[src/rtl/button_event_capture.sv]
// Syncs and debounces four buttons, latching the first press into a clear-on-read event word.
// Latency: raw-to-level DEBOUNCE_CYCLES+2 edges, event one edge later; no backpressure, poll only freezes the word.
module button_event_capture #(
   parameter int DEBOUNCE_CYCLES = 500000,
   parameter int CNT_W           = 20
) (
   input  logic        clock,
   input  logic        reset,
   input  logic [3:0]  btn_raw,
   input  logic        poll,
   output logic [31:0] event_word,
   output logic [3:0]  btn_level,
   output logic [3:0]  press_pulse
);

   localparam logic [CNT_W-1:0] CNT_MAX = CNT_W'(DEBOUNCE_CYCLES - 1);

   typedef enum logic [1:0] {IDLE, HELD, READING} state_t;

   logic [3:0]       sync1, sync2, stable, stable_q;
   logic [CNT_W-1:0] cnt [4];

   always_ff @(posedge clock or posedge reset) begin
      if (reset) begin
         sync1    <= '0;
         sync2    <= '0;
         stable   <= '0;
         stable_q <= '0;
         for (int i = 0; i < 4; i++) cnt[i] <= '0;
      end else begin
         sync1    <= btn_raw;
         sync2    <= sync1;
         stable_q <= stable;
         for (int i = 0; i < 4; i++) begin
            // any sample matching the stable level restarts the qualification window
            if (sync2[i] == stable[i]) begin
               cnt[i] <= '0;
            end else if (cnt[i] == CNT_MAX) begin
               stable[i] <= sync2[i];
               cnt[i]    <= '0;
            end else begin
               cnt[i] <= cnt[i] + 1'b1;
            end
         end
      end
   end

   assign btn_level   = stable;
   assign press_pulse = stable & ~stable_q;

   state_t     state, state_n;
   logic       poll_q, poll_fall;
   logic       ev_vld, ev_vld_n, ev_ovf, ev_ovf_n;
   logic [1:0] ev_col, ev_col_n;
   logic       sh_vld, sh_vld_n, sh_ovf, sh_ovf_n;
   logic [1:0] sh_col, sh_col_n;
   logic       any_pulse, multi_pulse;
   logic [1:0] win_col;

   assign any_pulse   = |press_pulse;
   assign multi_pulse = |(press_pulse & (press_pulse - 4'd1));
   assign poll_fall   = poll_q & ~poll;

   always_comb begin
      win_col = 2'd3;
      if (press_pulse[0])      win_col = 2'd0;
      else if (press_pulse[1]) win_col = 2'd1;
      else if (press_pulse[2]) win_col = 2'd2;
   end

   always_comb begin
      state_n  = state;
      ev_vld_n = ev_vld;
      ev_col_n = ev_col;
      ev_ovf_n = ev_ovf;
      sh_vld_n = sh_vld;
      sh_col_n = sh_col;
      sh_ovf_n = sh_ovf;
      case (state)
         IDLE, HELD: begin
            if (poll) begin
               // a read is starting: the event word freezes, new presses park in the shadow
               state_n = READING;
               if (any_pulse) begin
                  sh_vld_n = 1'b1;
                  sh_col_n = win_col;
                  sh_ovf_n = multi_pulse;
               end
            end else if (any_pulse) begin
               if (state == IDLE) begin
                  ev_vld_n = 1'b1;
                  ev_col_n = win_col;
                  ev_ovf_n = multi_pulse;
                  state_n  = HELD;
               end else begin
                  ev_ovf_n = 1'b1;
               end
            end
         end
         READING: begin
            if (poll_fall) begin
               ev_vld_n = 1'b0;
               ev_col_n = 2'd0;
               ev_ovf_n = 1'b0;
               sh_vld_n = 1'b0;
               sh_col_n = 2'd0;
               sh_ovf_n = 1'b0;
               state_n  = IDLE;
               if (sh_vld) begin
                  ev_vld_n = 1'b1;
                  ev_col_n = sh_col;
                  ev_ovf_n = sh_ovf | any_pulse;
                  state_n  = HELD;
               end else if (any_pulse) begin
                  ev_vld_n = 1'b1;
                  ev_col_n = win_col;
                  ev_ovf_n = multi_pulse;
                  state_n  = HELD;
               end
            end else if (any_pulse) begin
               if (sh_vld) begin
                  sh_ovf_n = 1'b1;
               end else begin
                  sh_vld_n = 1'b1;
                  sh_col_n = win_col;
                  sh_ovf_n = multi_pulse;
               end
            end
         end
         default: state_n = IDLE;
      endcase
   end

   always_ff @(posedge clock or posedge reset) begin
      if (reset) begin
         state  <= IDLE;
         poll_q <= 1'b0;
         ev_vld <= 1'b0;
         ev_col <= 2'd0;
         ev_ovf <= 1'b0;
         sh_vld <= 1'b0;
         sh_col <= 2'd0;
         sh_ovf <= 1'b0;
      end else begin
         state  <= state_n;
         poll_q <= poll;
         ev_vld <= ev_vld_n;
         ev_col <= ev_col_n;
         ev_ovf <= ev_ovf_n;
         sh_vld <= sh_vld_n;
         sh_col <= sh_col_n;
         sh_ovf <= sh_ovf_n;
      end
   end

   assign event_word = {28'd0, ev_ovf, ev_col, ev_vld};

endmodule
[config.mk]
export PLATFORM = ihp-sg13g2
export DESIGN_NAME = button_event_capture
export DESIGN_NICKNAME = d
export VERILOG_FILES = /design/src/rtl/button_event_capture.sv
export SDC_FILE = /design/constraint.sdc
export NUM_CORES = 1
export LEC_CHECK = 0
export BUFFER_PORTS_ARGS = -buffer_cell sg13g2_buf_2
export CORE_UTILIZATION = 53
export DETAILED_ROUTE_END_ITERATION = 12
export GPL_TIMING_DRIVEN = 0
export PLACE_DENSITY = 0.75
export SETUP_SLACK_MARGIN = 0.02
export SYNTH_ARGS = -nofsm -noshare
export SYNTH_HDL_FRONTEND = slang
export SYNTH_SLANG_ARGS = --single-unit
[constraint.sdc]
create_clock -name clock -period 2.75 [get_ports clock]
set_clock_uncertainty 0.1 [all_clocks]
set_input_delay 0.55 -clock clock [delete_from_list [all_inputs] [get_ports clock]]
set_output_delay 0.55 -clock clock [all_outputs]
set_load 0.02 [all_outputs]
After elaboration in Yosys (flattened, before gate mapping)

Cells that the tools add are included.

Flip-flop bits (word level): 107
Bits of input ports: 7
Output and inout port bits: 40
Logic and storage cells: 123

$add $sub $neg: 5
Equal/unequal tests: 19
Muxes and demuxes: 55
Bitwise logic cells: 10
Reductions and logical operators: 15

Operator list:

| kind                                                                     | count |
|---|---|
| 20-bit two-way mux                                                       | 8 |
| 20-bit by 1-bit adder with 20-bit output (second input constant)         | 4 |
| 20-bit by 19-bit equality test with 1-bit output (second input constant) | 4 |
| 2-bit two-way mux                                                        | 17 |
| 1-bit two-way mux                                                        | 23 |
| 3-bit != test (second input constant)                                    | 4 |
| 2-bit one-hot mux with 2 select lines                                    | 3 |
| 2-bit != test (second input constant)                                    | 5 |
| 2-bit AND reduction                                                      | 5 |
| 5-bit AND reduction                                                      | 2 |
| 4-bit bitwise AND                                                        | 2 |
| 1-bit one-hot mux with 2 select lines                                    | 4 |
| 4-bit AND reduction                                                      | 2 |
| 4-bit OR reduction                                                       | 2 |
| 1-bit inverter                                                           | 5 |
| 1-bit equality test                                                      | 4 |
| 4-bit inverter                                                           | 1 |
| 4-bit by 1-bit subtractor with 4-bit output (second input constant)      | 1 |
| 3-bit AND reduction                                                      | 1 |
| 2-bit by 1-bit equality test with 1-bit output (second input constant)   | 1 |
| 2-bit equality test (second input constant)                              | 1 |
| 2-bit logical NOT                                                        | 1 |
| 2-bit nonzero test                                                       | 1 |
| 2-bit OR reduction                                                       | 1 |
| other kinds (2)                                                          | 2 |

Logic depth before layout (Yosys ltp)

Gate-level depths: netlist (run 1).

Depth after elaboration: 9
Depth in mapped cells: 8
Depth with buffers taken out: 6

Worst setup path before layout (run 1)

Ideal clock, no wire load.

Path type: reg-to-reg
Start point: register stable[1] (netlist: btn_level[1])
End point: register ev_col[0]
Library setup time: 0.118 ns
Data arrival time: 1.063 ns
Required time: 2.532 ns
Setup slack: 1.468 ns
Cell stages (with the launch flop): 6
Path buffers: 0
Period minus slack after synthesis: 1.282 ns
Path through: dfrbpq_1 > nand2b_1 > inv_1 > nor4_1 > a21oi_1 > mux2_1

Cells in the longest elaborated chain, start to end: 7
Elaborated cells between the ends (all ways): 13
Classes of those cells: 1 x eq/ne; 9 x mux; 1 x bitwise; 2 x reduce/logical

Ends and longest elaborated chain:

| item                                        | RTL line | source |
|---|---|---|
| from (decl)                                 | 20       | `logic [3:0] sync1, sync2, stable, stable_q;` |
| from (signal, indexed assignment)           | 39       | `stable[i] <= sync2[i];` |
| 4-bit bitwise AND (*)                       | 49       | `assign press_pulse = stable & ~stable_q;` |
| net press_pulse[1]                          | 13       | `output logic [3:0] press_pulse` |
| 2-bit two-way mux                           | 67       | `else if (press_pulse[1]) win_col = 2'd1;` |
| 2-bit two-way mux                           | 66       | `if (press_pulse[0]) win_col = 2'd0;` |
| 2-bit two-way mux, on equally long branches | 114, 90  |  |
| 2-bit two-way mux, on equally long branches | 109, 89  |  |
| 2-bit two-way mux, on equally long branches | 101, 81  |  |
| 2-bit one-hot mux with 2 select lines       | 79       | `case (state)` |
| to (signal assigned)                        | 148      | `ev_col <= ev_col_n;` |
| to (decl)                                   | 54       | `logic [1:0] ev_col, ev_col_n;` |

The timed path passes the listed nets; every way through them passes the cells marked *. The select of a mux whose other input is x is not followed.
A chain may end at the register's enable or synchronous reset.

Final worst setup path (run 1)

Start point: register stable[1] (netlist: btn_level[1])
End point: output port press_pulse[1]

Cells in the longest elaborated chain, start to end: 1

Ends and longest elaborated chain:

| item              | RTL line |
|---|---|
| 4-bit bitwise AND | 49 |
| to (decl)         | 13 |

No other way between the ends.

==> results by group, run 1 <==
Critical path
  – Worst setup startpoint: btn_level[1]
  – Worst Path Max Fanout: 6
  – Critical Path End: press_pulse[1]
  – Worst r2r dst: cnt[56]
  – CP Buf/Inv Count: 2
  – Crit path required time: 2.10 ns
  – CP peak stage delay: between 0.2 and 0.25 ns
  – Worst Setup End Kind: primary output
  – Reg2reg start: cnt[45]
  – CP Launch Type: register
  – Critical path type: register to primary output
  – Slowest CP cell: dfrbpq_1
  – Reg2Reg Depth: 6
  – Top Family by Delay on Critical Path: buffers and inverters
  – Levels on crit path: 3
  – Critical Path AT: 1.04 ns
  – CP cell instances: nand2b_1, inv_1, buf_2
  – R2R setup slack: 1.29 ns

Clock tree
  – Hold buffer count at cts: 0
  – Num CTS Buffers: 17
  – Clock Sink Count: 107
  – CTS tree: built
  – CTS clock-pin slew for the worst setup and hold paths: 0.04 ns
  – H-tree Lvls: 4
  – Max Buffers Root-to-Sink: 2
  – Clock Latency Late Sink: 0.34 ns
  – Post-CTS repair timing setup buffer count: 0
  – Resized Gates After CTS: 0
  – Root buf cell: buf_4

Drt
  – Initial DRC Count: ~180
  – Routed vias: roughly 3600
  – Vias per cell: 5.810
  – Max layer used: Metal4
  – Total wire length: ~14 mm
  – DR pass1 iterations: 4
  – Metal3 wire len: 5.911 mm
  – DRC: 0
  – DRT antenna net count: 0
  – Wl on Metal2: 7.487 mm
  – Detail Route Metal4 WL: 225 um
  – Routed WL per cell: 21.73 um

STA
  – Final period util: approximately three fifths
  – Slew HR: 87.30%
  – Final min period: 1.689 ns
  – Worst hold slack: 0.09161 ns
  – Final slew viol count: 0
  – F_max: 0.5919 GHz
  – Worst-Margin Slew: ~0.32 ns
  – Max-fanout violation count: 1
  – Setup-failing EPs final: 0
  – Setup TNS: 0 ns
  – Hold Vio Cnt, Final: 0
  – RSZ-0062 raised after global routing: false

Synth
  – Most used DFF post-synth: dfrbpq_1
  – Register area share after synthesis: between 50% and 60%
  – Avg Inst Size Synth: 17.62 um2
  – FF+latch count, synth: ~110
  – Netlist cell types: 30
  – YS warnings: 1
  – Synthesized cell area: around 9400 um2
  – Synth Instances: 535

Floorplanning
  – Die Span Y: around 170 um
  – Die ar.: 28350 um2
  – Starting Density: between 50% and 60%
  – Tap cells: 0
  – Core Region: 17090 um2
  – Die W: around 170 um
  – Ports: 47
  – Rows: 34

Finish
  – P&R area growth vs syn: 10.18%
  – Nets: 631
  – Sequential cell area: 5242 um2
  – Final instance count without filler cells: roughly 630
  – N_diodes: 0
  – Footprint of the multi-input gates: 3669 um2
  – Design Area, Final: between 10000 and 15000 um2
  – Final core occ: between 60% and 70%
  – Ratio of cells with drive above 1 in the final layout: under 10%
  – Filler cells: 869

Min path
  – Worst min-delay path category: register to register

GRT
  – Initial antenna violation count: 0
  – First-pass GRT wire length: 23.20 mm
  – Pin count of the biggest net entering global routing: 17
  – GR Overflow Total: 0
  – GRT Resource Usage Total: 6.950%
  – Vias in the first global route: between 3000 and 4000

Pwr
  – Max IR drop VDD: around 4.6 mV
  – PD cells: 299.0 nW/um2
  – Pleak: 469.2 nW

Place
  – Gpl congestion: 0.4671
  – Post-DP Area: 9967 um2
  – HPWL after DPL: 10.45 mm
  – PortBufs: 18
  – Placed insts: 605

Job
  – MaxCap Viol Count: 0

Status
  – Failing checks: max-fanout violations
  – Status: finished with violations
[synth_stat cells (all sizes together) (10+ instances only)]
cell type	count	area, um2
a21oi	13	123.4
buf	51	388.3
dfrbpq	107	5242
inv	22	119.8
nand2	35	254.0
nand2b	12	108.9
nand3	23	208.7
nand4	23	250.4
nor2	91	660.4
nor3	13	125.2
nor4	16	196.0
o21ai	10	90.72
xnor2	41	595.1
xor2	39	566.1
[state kept, by name, summed over array words and instances (netlist names)]
| name | count |
|---|---|
| state | 2 |
| sync1 | 4 |
| sh_col | 2 |
| poll_q | 1 |
| ev_col | 2 |
| ev_vld | 1 |
| cnt | 80 |
| ev_ovf | 1 |
| sh_ovf | 1 |
| btn_level | 4 |
| stable_q | 4 |
| sync2 | 4 |
| sh_vld | 1 |
[how the worst min path moves through the flow]
stage                     startpoint  endpoint  cells after the start
after detailed placement    sync1[0]  sync2[0]                      0
after global routing        sync1[1]  sync2[1]                      0
after floorplan             sync1[0]  sync2[0]                      0
after CTS                   sync1[1]  sync2[1]                      0
after global placement      sync1[2]  sync2[2]                      0
final                       sync1[1]  sync2[1]                      0
[through the flow]
step | worst slack (ns) | total power [W]
final | 1.061 | 0.003106
after global routing | 0.9620 | 0.003199
after CTS | 1.053 | 0.003123
after detailed placement | 0.9814 | 0.002325
after global placement | -0.6332 | 0.002324
after floorplan | 0.05362 | 0.002285
[area by class of cell]
| class | instances | share of cell area (%) |
|---|---|---|
| Sequential cell | 107 | 50.47 |
| Multi-Input combinational cell | 354 | 35.33 |
| Clock buffer | 17 | 3.774 |
| Buffer | 51 | 3.739 |
| Timing Repair Buffer | 43 | 3.319 |
| Tie cell | 28 | 1.957 |
| Inverter | 22 | 1.153 |
| Clock inverter | 5 | 0.2621 |
[cells in the final DEF, fill, tap and decap left out, types with 10 or more instances in the layout]
master and instances:
nor4_1 14, o21ai_1 10, nand2_1 35, inv_1 27, nand2b_1 12, dfrbpq_1 107
xor2_1 39, buf_2 19, buf_8 17, nor2_1 91, nand3_1 23, a21oi_1 12
xnor2_1 41, tielo 28, buf_1 74, nand4_1 23, nor3_1 12
[worst reg2reg max path, stage delays in order (launching register included)]
cell	delay, ns
dfrbpq_1	0.24
nand4_1	0.24
nor3_2	0.16
buf_1	0.19
nand3_1	0.18
or3_1	0.17
a21oi_2	0.06
[power breakdown]
group,total (W),internal [W],switching (W)
combinational,0.000140,0.0000519,0.0000885
sequential,0.00216,0.00214,0.0000188
clock,0.000804,0.000445,0.000359
[cells by family (layout without fill, tap and decap cells)]
family / after synthesis / count (layout) / synth area share [%]
and+or+nand+nor: 241 / 241 / 22.52
DFF: 107 / 107 / 55.61
xor gates and xnor gates: 80 / 80 / 12.32
buffers and inverters: 73 / 138 / 5.390
AOI/OAI and AO/OA: 25 / 25 / 2.541
muxes: 8 / 8 / 1.540
other: 1 / 28 / 0.07700
[routing by layer]
layer	vias to the layer above	track usage [%]
Metal1	1978	-
Metal4	0	0.01606
Metal2	1612	17.95
Metal3	53	10.65
Metal5	-	0
No activity file was read; power rests on OpenSTA's default activity.
==> inputs of run 2 (changes only) <==
==> constraint.sdc (replaced) <==
create_clock -name clock -period 1.36 [get_ports clock]
set_clock_uncertainty 0.1 [all_clocks]
set_input_delay 0.272 -clock clock [delete_from_list [all_inputs] [get_ports clock]]
set_output_delay 0.272 -clock clock [all_outputs]
set_load 0.02 [all_outputs]
==> results by group, run 2 (same netlist as run 1, synthesis figures left out) <==
Status
  – Status: finished with violations (unchanged)
  – Failing checks: max-fanout violations (unchanged)

Finish
  – Filler cells: 843 (was 869)
  – Final instance count without filler cells: 669 (was 627)
  – Max FFs per register: 80 (unchanged)
  – Nets: 673 (was 631)
  – Most common cell after layout, fill and taps aside: buf_1 (was dfrbpq_1)
  – P&R area growth vs syn: 16.11% (was 10.18%)
  – Biggest register: cnt (unchanged)
  – Ratio of cells with drive above 1 in the final layout: 13.45% (was 6.539%)
  – N_diodes: 0 (unchanged)
  – Design Area, Final: 10940 um2 (was 10390 um2)
  – Footprint of the multi-input gates: 3759 um2 (was 3669 um2)
  – Commonest cells after routing, fill and taps aside: 100 x buf_1, 90 x dfrbpq_1, 89 x nor2_1, 41 x xnor2_1, 39 x xor2_1 (was 107 x dfrbpq_1, 91 x nor2_1, 74 x buf_1, 41 x xnor2_1, 39 x xor2_1)
  – Sequential cell area: 5273 um2 (was 5242 um2)

Drt
  – DR pass1 iterations: 4 (unchanged)
  – Routed vias: 3898 (was 3643)
  – Vias per cell: 5.827 (was 5.810)
  – Wl on Metal2: 7.919 mm (was 7.487 mm)
  – Total wire length: 14.31 mm (was 13.62 mm)
  – Initial DRC Count: 179 (was 178)
  – DRC: 0 (unchanged)
  – Routed WL per cell: 21.40 um (was 21.73 um)
  – Detail Route Metal4 WL: 349 um (was 225 um)
  – Max layer used: Metal5 (was Metal4)
  – DRT antenna net count: 0 (unchanged)
  – Metal3 wire len: 6.005 mm (was 5.911 mm)

STA
  – Setup TNS: 0 ns (unchanged)
  – Final min period: 1.292 ns
  – Final period util: 95.02%
  – Max-fanout violation count: 1 (unchanged)
  – Hold Vio Cnt, Final: 0 (unchanged)
  – Slew HR: 90.10% (was 87.30%)
  – F_max: 0.7738 GHz
  – Final slew viol count: 0 (unchanged)
  – Worst-Margin Slew: 0.2481 ns (was 0.3183 ns)
  – RSZ-0062 raised after global routing: true (was false)
  – Setup-failing EPs final: 0 (unchanged)

Critical path
  – CP peak stage delay: 0.26 ns (was 0.24 ns)
  – Worst r2r dst: cnt[38] (was cnt[56])
  – R2R setup slack: 0.07 ns (was 1.29 ns)
  – Critical path type: register to register (was register to primary output)
  – CP cell instances: nand4_1, nor4_2, buf_1, nand4_1, xor2_1, nor2_1 (was nand2b_1, inv_1, buf_2)
  – Worst Path Max Fanout: 4 (was 6)
  – Worst Setup End Kind: register (was primary output)
  – Reg2Reg Depth: 6 (unchanged)
  – CP Launch Type: register (unchanged)
  – Slowest CP cell: nor4_2 (was dfrbpq_1)
  – Reg2reg start: cnt[32] (was cnt[45])
  – Crit path required time: 1.48 ns (was 2.10 ns)
  – Critical Path AT: 1.41 ns (was 1.04 ns)
  – Critical Path Most Common Cell: nand4_1

GRT
  – Vias in the first global route: 3926 (was 3805)
  – GRT Resource Usage Total: 7.198% (was 6.950%)
  – Initial antenna violation count: 0 (unchanged)
  – Pin count of the biggest net entering global routing: 17 (unchanged)
  – First-pass GRT wire length: 24.13 mm (was 23.20 mm)
  – GR Overflow Total: 0 (unchanged)

Pwr
  – PD cells: 576.4 nW/um2 (was 299.0 nW/um2)
  – Pleak: 442.0 nW (was 469.2 nW)
  – Max IR drop VDD: 6.557 mV (was 4.566 mV)

Clock tree
  – CTS tree: built (unchanged)
  – Root buf cell: buf_4 (unchanged)
  – Clock Sink Count: 107 (unchanged)
  – H-tree Lvls: 4 (unchanged)
  – Clock Latency Late Sink: 0.34 ns (about the same)
  – Max Buffers Root-to-Sink: 2 (unchanged)
  – Num CTS Buffers: 17 (unchanged)
  – CTS clock-pin slew for the worst setup and hold paths: 0.04 ns (about the same)

Min path
  – Min-Delay Startpoint: sync1[1] (unchanged)
  – Worst min-delay path category: register to register (unchanged)
  – Hold Path Sink: sync2[1] (unchanged)
  – WHS Path Cells: 0 (unchanged)

Place
  – Placed insts: 605 (unchanged)
  – Gpl congestion: 0.4663 (was 0.4671)
  – PortBufs: 18 (unchanged)
  – Post-DP Area: 9972 um2 (was 9967 um2)
  – HPWL after DPL: 10.32 mm (was 10.45 mm)

Floorplanning
  – Starting Density: 55.16% (unchanged)
  – Die Span Y: 168.4 um (unchanged)
  – Die W: 168.4 um (unchanged)
  – Tap cells: 0 (unchanged)
  – Rows: 34 (unchanged)
  – Ports: 47 (unchanged)
  – Die ar.: 28350 um2 (unchanged)
  – Core Region: 17090 um2 (unchanged)

Job
  – MaxCap Viol Count: 0 (unchanged)
-- run 2: cell types whose count changed in the layout (fill, tap and decap cells not counted), moves of 3 or more --
| cell | delta |
|---|---|
| inv_2 | +4 |
| buf_1 | +26 |
| nand2b_1 | -3 |
| nor4_1 | -4 |
| nand2b_2 | +3 |
| buf_8 | +3 |
| buf_2 | +6 |
| nor4_2 | +4 |
| dfrbpq_1 | -17 |
| dfrbpq_2 | +17 |
| inv_1 | -5 |
| dlygate4sd3_1 | +5 |
-- run 2: stage by stage --
stage	setup WS (ns)	total power [W]	util (%)	hold WS, ns
2_1_floorplan	0.07836	0.004605	-	0.08358
3_3_place_gp	-0.1090	0.004678	57.29	0.08396
3_5_place_dp	-0.1315	0.004701	58.36	0.08422
4_1_cts	0.001954	0.006344	62.10	0.09466
5_1_grt	-0.01682	0.006518	64.05	0.09867
6_report	0.06767	0.006309	64.05	0.09311
-- run 2: layout make-up --
type,instances,area share (%)
buffer,45,3.332
sequential,107,48.18
inverter,22,1.210
tie,28,1.857
multi-input combinational,354,34.35
timing repair buffer,91,7.245
clock buffer,17,3.581
clock inverter,5,0.2487
-- run 2: timing repair --
item                                   CTS  global route
setup endpoints to repair               40            51
pin swaps                                2            21
setup buffers                           11            32
cloned                                   0             0
gates resized for setup                 13            33
hold buffers                             5             0
endpoints found under the hold margin    6             0
-- run 2: worst max-delay path, delay by kind of cell (launching register included) --
family                 cells  cell delay, ns
XOR/XNOR                   1            0.13
flip-flops                 1            0.21
AND/OR/NAND/NOR            4            0.61
buffers and inverters      1            0.13
-- run 2: routing by layer --
metal   up-vias  GRT usage (%)
Metal3       56          10.65
Metal1     2064              -
Metal5        -              0
Metal2     1772          19.11
Metal4        6              0
-- run 2: power breakdown --
group | total (W) | switching (W) | internal [W]
clock | 0.00163 | 0.000732 | 0.000899
sequential | 0.00437 | 0.0000339 | 0.00434
combinational | 0.000307 | 0.000186 | 0.000121
-- run 2: worst max path at each step --
stage	depth (start not counted)	slack, ns	end	start
after floorplan	5	0.08	ev_col[0]	btn_level[1]
after global placement	5	-0.11	ev_col[1]	btn_level[1]
after detailed placement	5	-0.13	ev_vld	btn_level[1]
after CTS	6	0.002	cnt[36]	cnt[25]
after global routing	7	-0.02	cnt[56]	cnt[40]
final	6	0.07	cnt[38]	cnt[32]
==> inputs of run 3 (changes only) <==
--- a/config.mk
+++ b/config.mk
@@ -9,7 +9,7 @@
 export CORE_UTILIZATION = 53
 export DETAILED_ROUTE_END_ITERATION = 12
 export GPL_TIMING_DRIVEN = 0
-export PLACE_DENSITY = 0.75
+export PLACE_DENSITY = 0.89
 export SETUP_SLACK_MARGIN = 0.02
 export SYNTH_ARGS = -nofsm -noshare
 export SYNTH_HDL_FRONTEND = slang
==> results by group, run 3 (same netlist as run 1, synthesis figures left out) <==
Critical path
  – Worst Setup End Kind: register (unchanged)
  – Worst Path Max Fanout: 7 (was 4)
  – Top Family by Delay on Critical Path: simple AND/OR/NAND/NOR gates (unchanged)
  – Critical path type: register to register (unchanged)
  – CP Buf/Inv Count: 1 (unchanged)
  – R2R setup slack: 0.02 ns (was 0.07 ns)
  – Slowest CP cell: dfrbpq_1 (was nor4_2)
  – CP Launch Type: register (unchanged)
  – CP cell instances: nand4_1, nor3_2, buf_8, nand4_1, xor2_1, nor2_1 (was nand4_1, nor4_2, buf_1, nand4_1, xor2_1, nor2_1)
  – Critical Path AT: 1.45 ns (was 1.41 ns)
  – Crit path required time: 1.47 ns (was 1.48 ns)
  – CP peak stage delay: 0.21 ns (was 0.26 ns)
  – Critical Path Most Common Cell: nand4_1 (unchanged)

STA
  – Slew HR: 90.46% (was 90.10%)
  – Worst-Margin Slew: 0.2392 ns (was 0.2481 ns)
  – Final period util: 98.63% (was 95.02%)
  – Final slew viol count: 0 (unchanged)
  – Max-fanout violation count: 1 (unchanged)
  – Hold Vio Cnt, Final: 0 (unchanged)
  – Worst setup margin: 0.01861 ns (was 0.06767 ns)
  – Setup-failing EPs final: 0 (unchanged)
  – Worst hold slack: 0.09326 ns (was 0.09311 ns)
  – Final min period: 1.341 ns (was 1.292 ns)
  – RSZ-0062 raised after global routing: true (unchanged)
  – F_max: 0.7455 GHz (was 0.7738 GHz)

Drt
  – Vias per cell: 5.894 (was 5.827)
  – Initial DRC Count: 360 (was 179)
  – DR pass1 iterations: 4 (unchanged)
  – DRT antenna net count: 0 (unchanged)
  – Routed vias: 3931 (was 3898)
  – DRC: 0 (unchanged)
  – Total wire length: 15.10 mm (was 14.31 mm)
  – Routed WL per cell: 22.64 um (was 21.40 um)

GRT
  – Initial antenna violation count: 0 (unchanged)
  – GRT Resource Usage Total: 7.345% (was 7.198%)
  – GR Overflow Total: 0 (unchanged)
  – First-pass GRT wire length: 24.60 mm (was 24.13 mm)
  – Vias in the first global route: 3909 (was 3926)
  – Pin count of the biggest net entering global routing: 17 (unchanged)

Clock tree
  – Root buf cell: buf_4 (unchanged)
  – Max Buffers Root-to-Sink: 2 (unchanged)
  – CTS clock-pin slew for the worst setup and hold paths: 0.04 ns (about the same)
  – CTS tree: built (unchanged)
  – H-tree Lvls: 4 (unchanged)
  – Clock Sink Count: 107 (unchanged)
  – Num CTS Buffers: 17 (unchanged)
  – Clock Latency Late Sink: 0.34 ns (about the same)

Floorplanning
  – Die ar.: 28350 um2 (unchanged)
  – Die Span Y: 168.4 um (unchanged)
  – Starting Density: 55.16% (unchanged)
  – Die W: 168.4 um (unchanged)
  – Core Region: 17090 um2 (unchanged)
  – Tap cells: 0 (unchanged)
  – Rows: 34 (unchanged)
  – Ports: 47 (unchanged)

Job
  – MaxCap Viol Count: 0 (unchanged)

Status
  – Status: finished with violations (unchanged)
  – Failing checks: max-fanout violations (unchanged)

Finish
  – Biggest register: cnt (unchanged)
  – Commonest cells after routing, fill and taps aside: 101 x buf_1, 89 x nor2_1, 88 x dfrbpq_1, 41 x xnor2_1, 39 x xor2_1 (was 100 x buf_1, 90 x dfrbpq_1, 89 x nor2_1, 41 x xnor2_1, 39 x xor2_1)
  – Design Area, Final: 10870 um2 (was 10940 um2)
  – Final core occ: 63.63% (was 64.05%)
  – Most common cell after layout, fill and taps aside: buf_1 (unchanged)
  – P&R area growth vs syn: 15.36% (was 16.11%)
  – Ratio of cells with drive above 1 in the final layout: 12.89% (was 13.45%)
  – N_diodes: 0 (unchanged)
  – Nets: 671 (was 673)
  – Max FFs per register: 80 (unchanged)

Place
  – HPWL after DPL: 10.63 mm (was 10.32 mm)
  – Gpl congestion: 0.4610 (was 0.4663)
  – PortBufs: 18 (unchanged)
  – Place WS: -0.1542 ns (was -0.1315 ns)
  – Post-DP Area: 9965 um2 (was 9972 um2)

Pwr
  – Max IR drop VDD: 4.272 mV (was 6.557 mV)
  – Design Power: 0.006315 W (was 0.006309 W)
  – PD cells: 580.8 nW/um2 (was 576.4 nW/um2)
  – Pleak: 455.2 nW (was 442.0 nW)

Min path
  – Worst min-delay path category: register to register (unchanged)
[run 3: cell types whose count changed in the layout (fill, tap and decap cells not counted), sizes merged]
cell	before	now
buf	148	146
[run 3: path summary, 6_finish.rpt]
kind,from,endpoint,cells after the start
min,sync1[3],sync2[3],0
min reg2reg,sync1[3],sync2[3],0
max reg2reg,cnt[47],cnt[54],6
max,cnt[47],cnt[54],6
min in group asynchronous,reset,cnt[73],4
max in group asynchronous,reset,cnt[19],6
[run 3: through the flow]
stage          TNS (ns)  std cells
5_1_grt         -0.3944        667
2_1_floorplan         0        562
3_5_place_dp     -3.250        604
6_report              0        667
4_1_cts               0        645
3_3_place_gp    -0.4106        580
[run 3: timing repair]
item | 4_1_cts | 5_1_grt
endpoints found under the setup margin | 42 | 50
hold buffers | 5 | 0
gates resized for setup | 18 | 28
hold endpoints to repair | 6 | 0
pin swaps | 6 | 18
setup buffers | 15 | 28
[run 3: report_power, final]
group	switching, W	total, W	internal (W)
clock network	0.000750	0.00165	0.000900
registers	0.0000365	0.00438	0.00434
logic	0.000180	0.000291	0.000111
total	0.000966	0.00632	0.00535
[run 3: routing by layer]
metal	up-vias	global-route usage (%)	wire length, um
Metal2	1777	20.70	8896
Metal1	2064	-	-
Metal4	0	0.1927	478
Metal5	-	0	0
Metal3	90	9.805	5730
[run 3: cell type report]
type / instances / area, um2
Clock inverter: 5 / 27.22
Timing Repair Buffer: 90 / 756.6
Tie cell: 28 / 203.2
Buffer: 44 / 341.1
Sequential cell: 107 / 5276
Clock buffer: 17 / 391.9
Multi-Input combinational cell: 354 / 3745
Fill cell: 790 / 6214
Inverter: 22 / 132.5
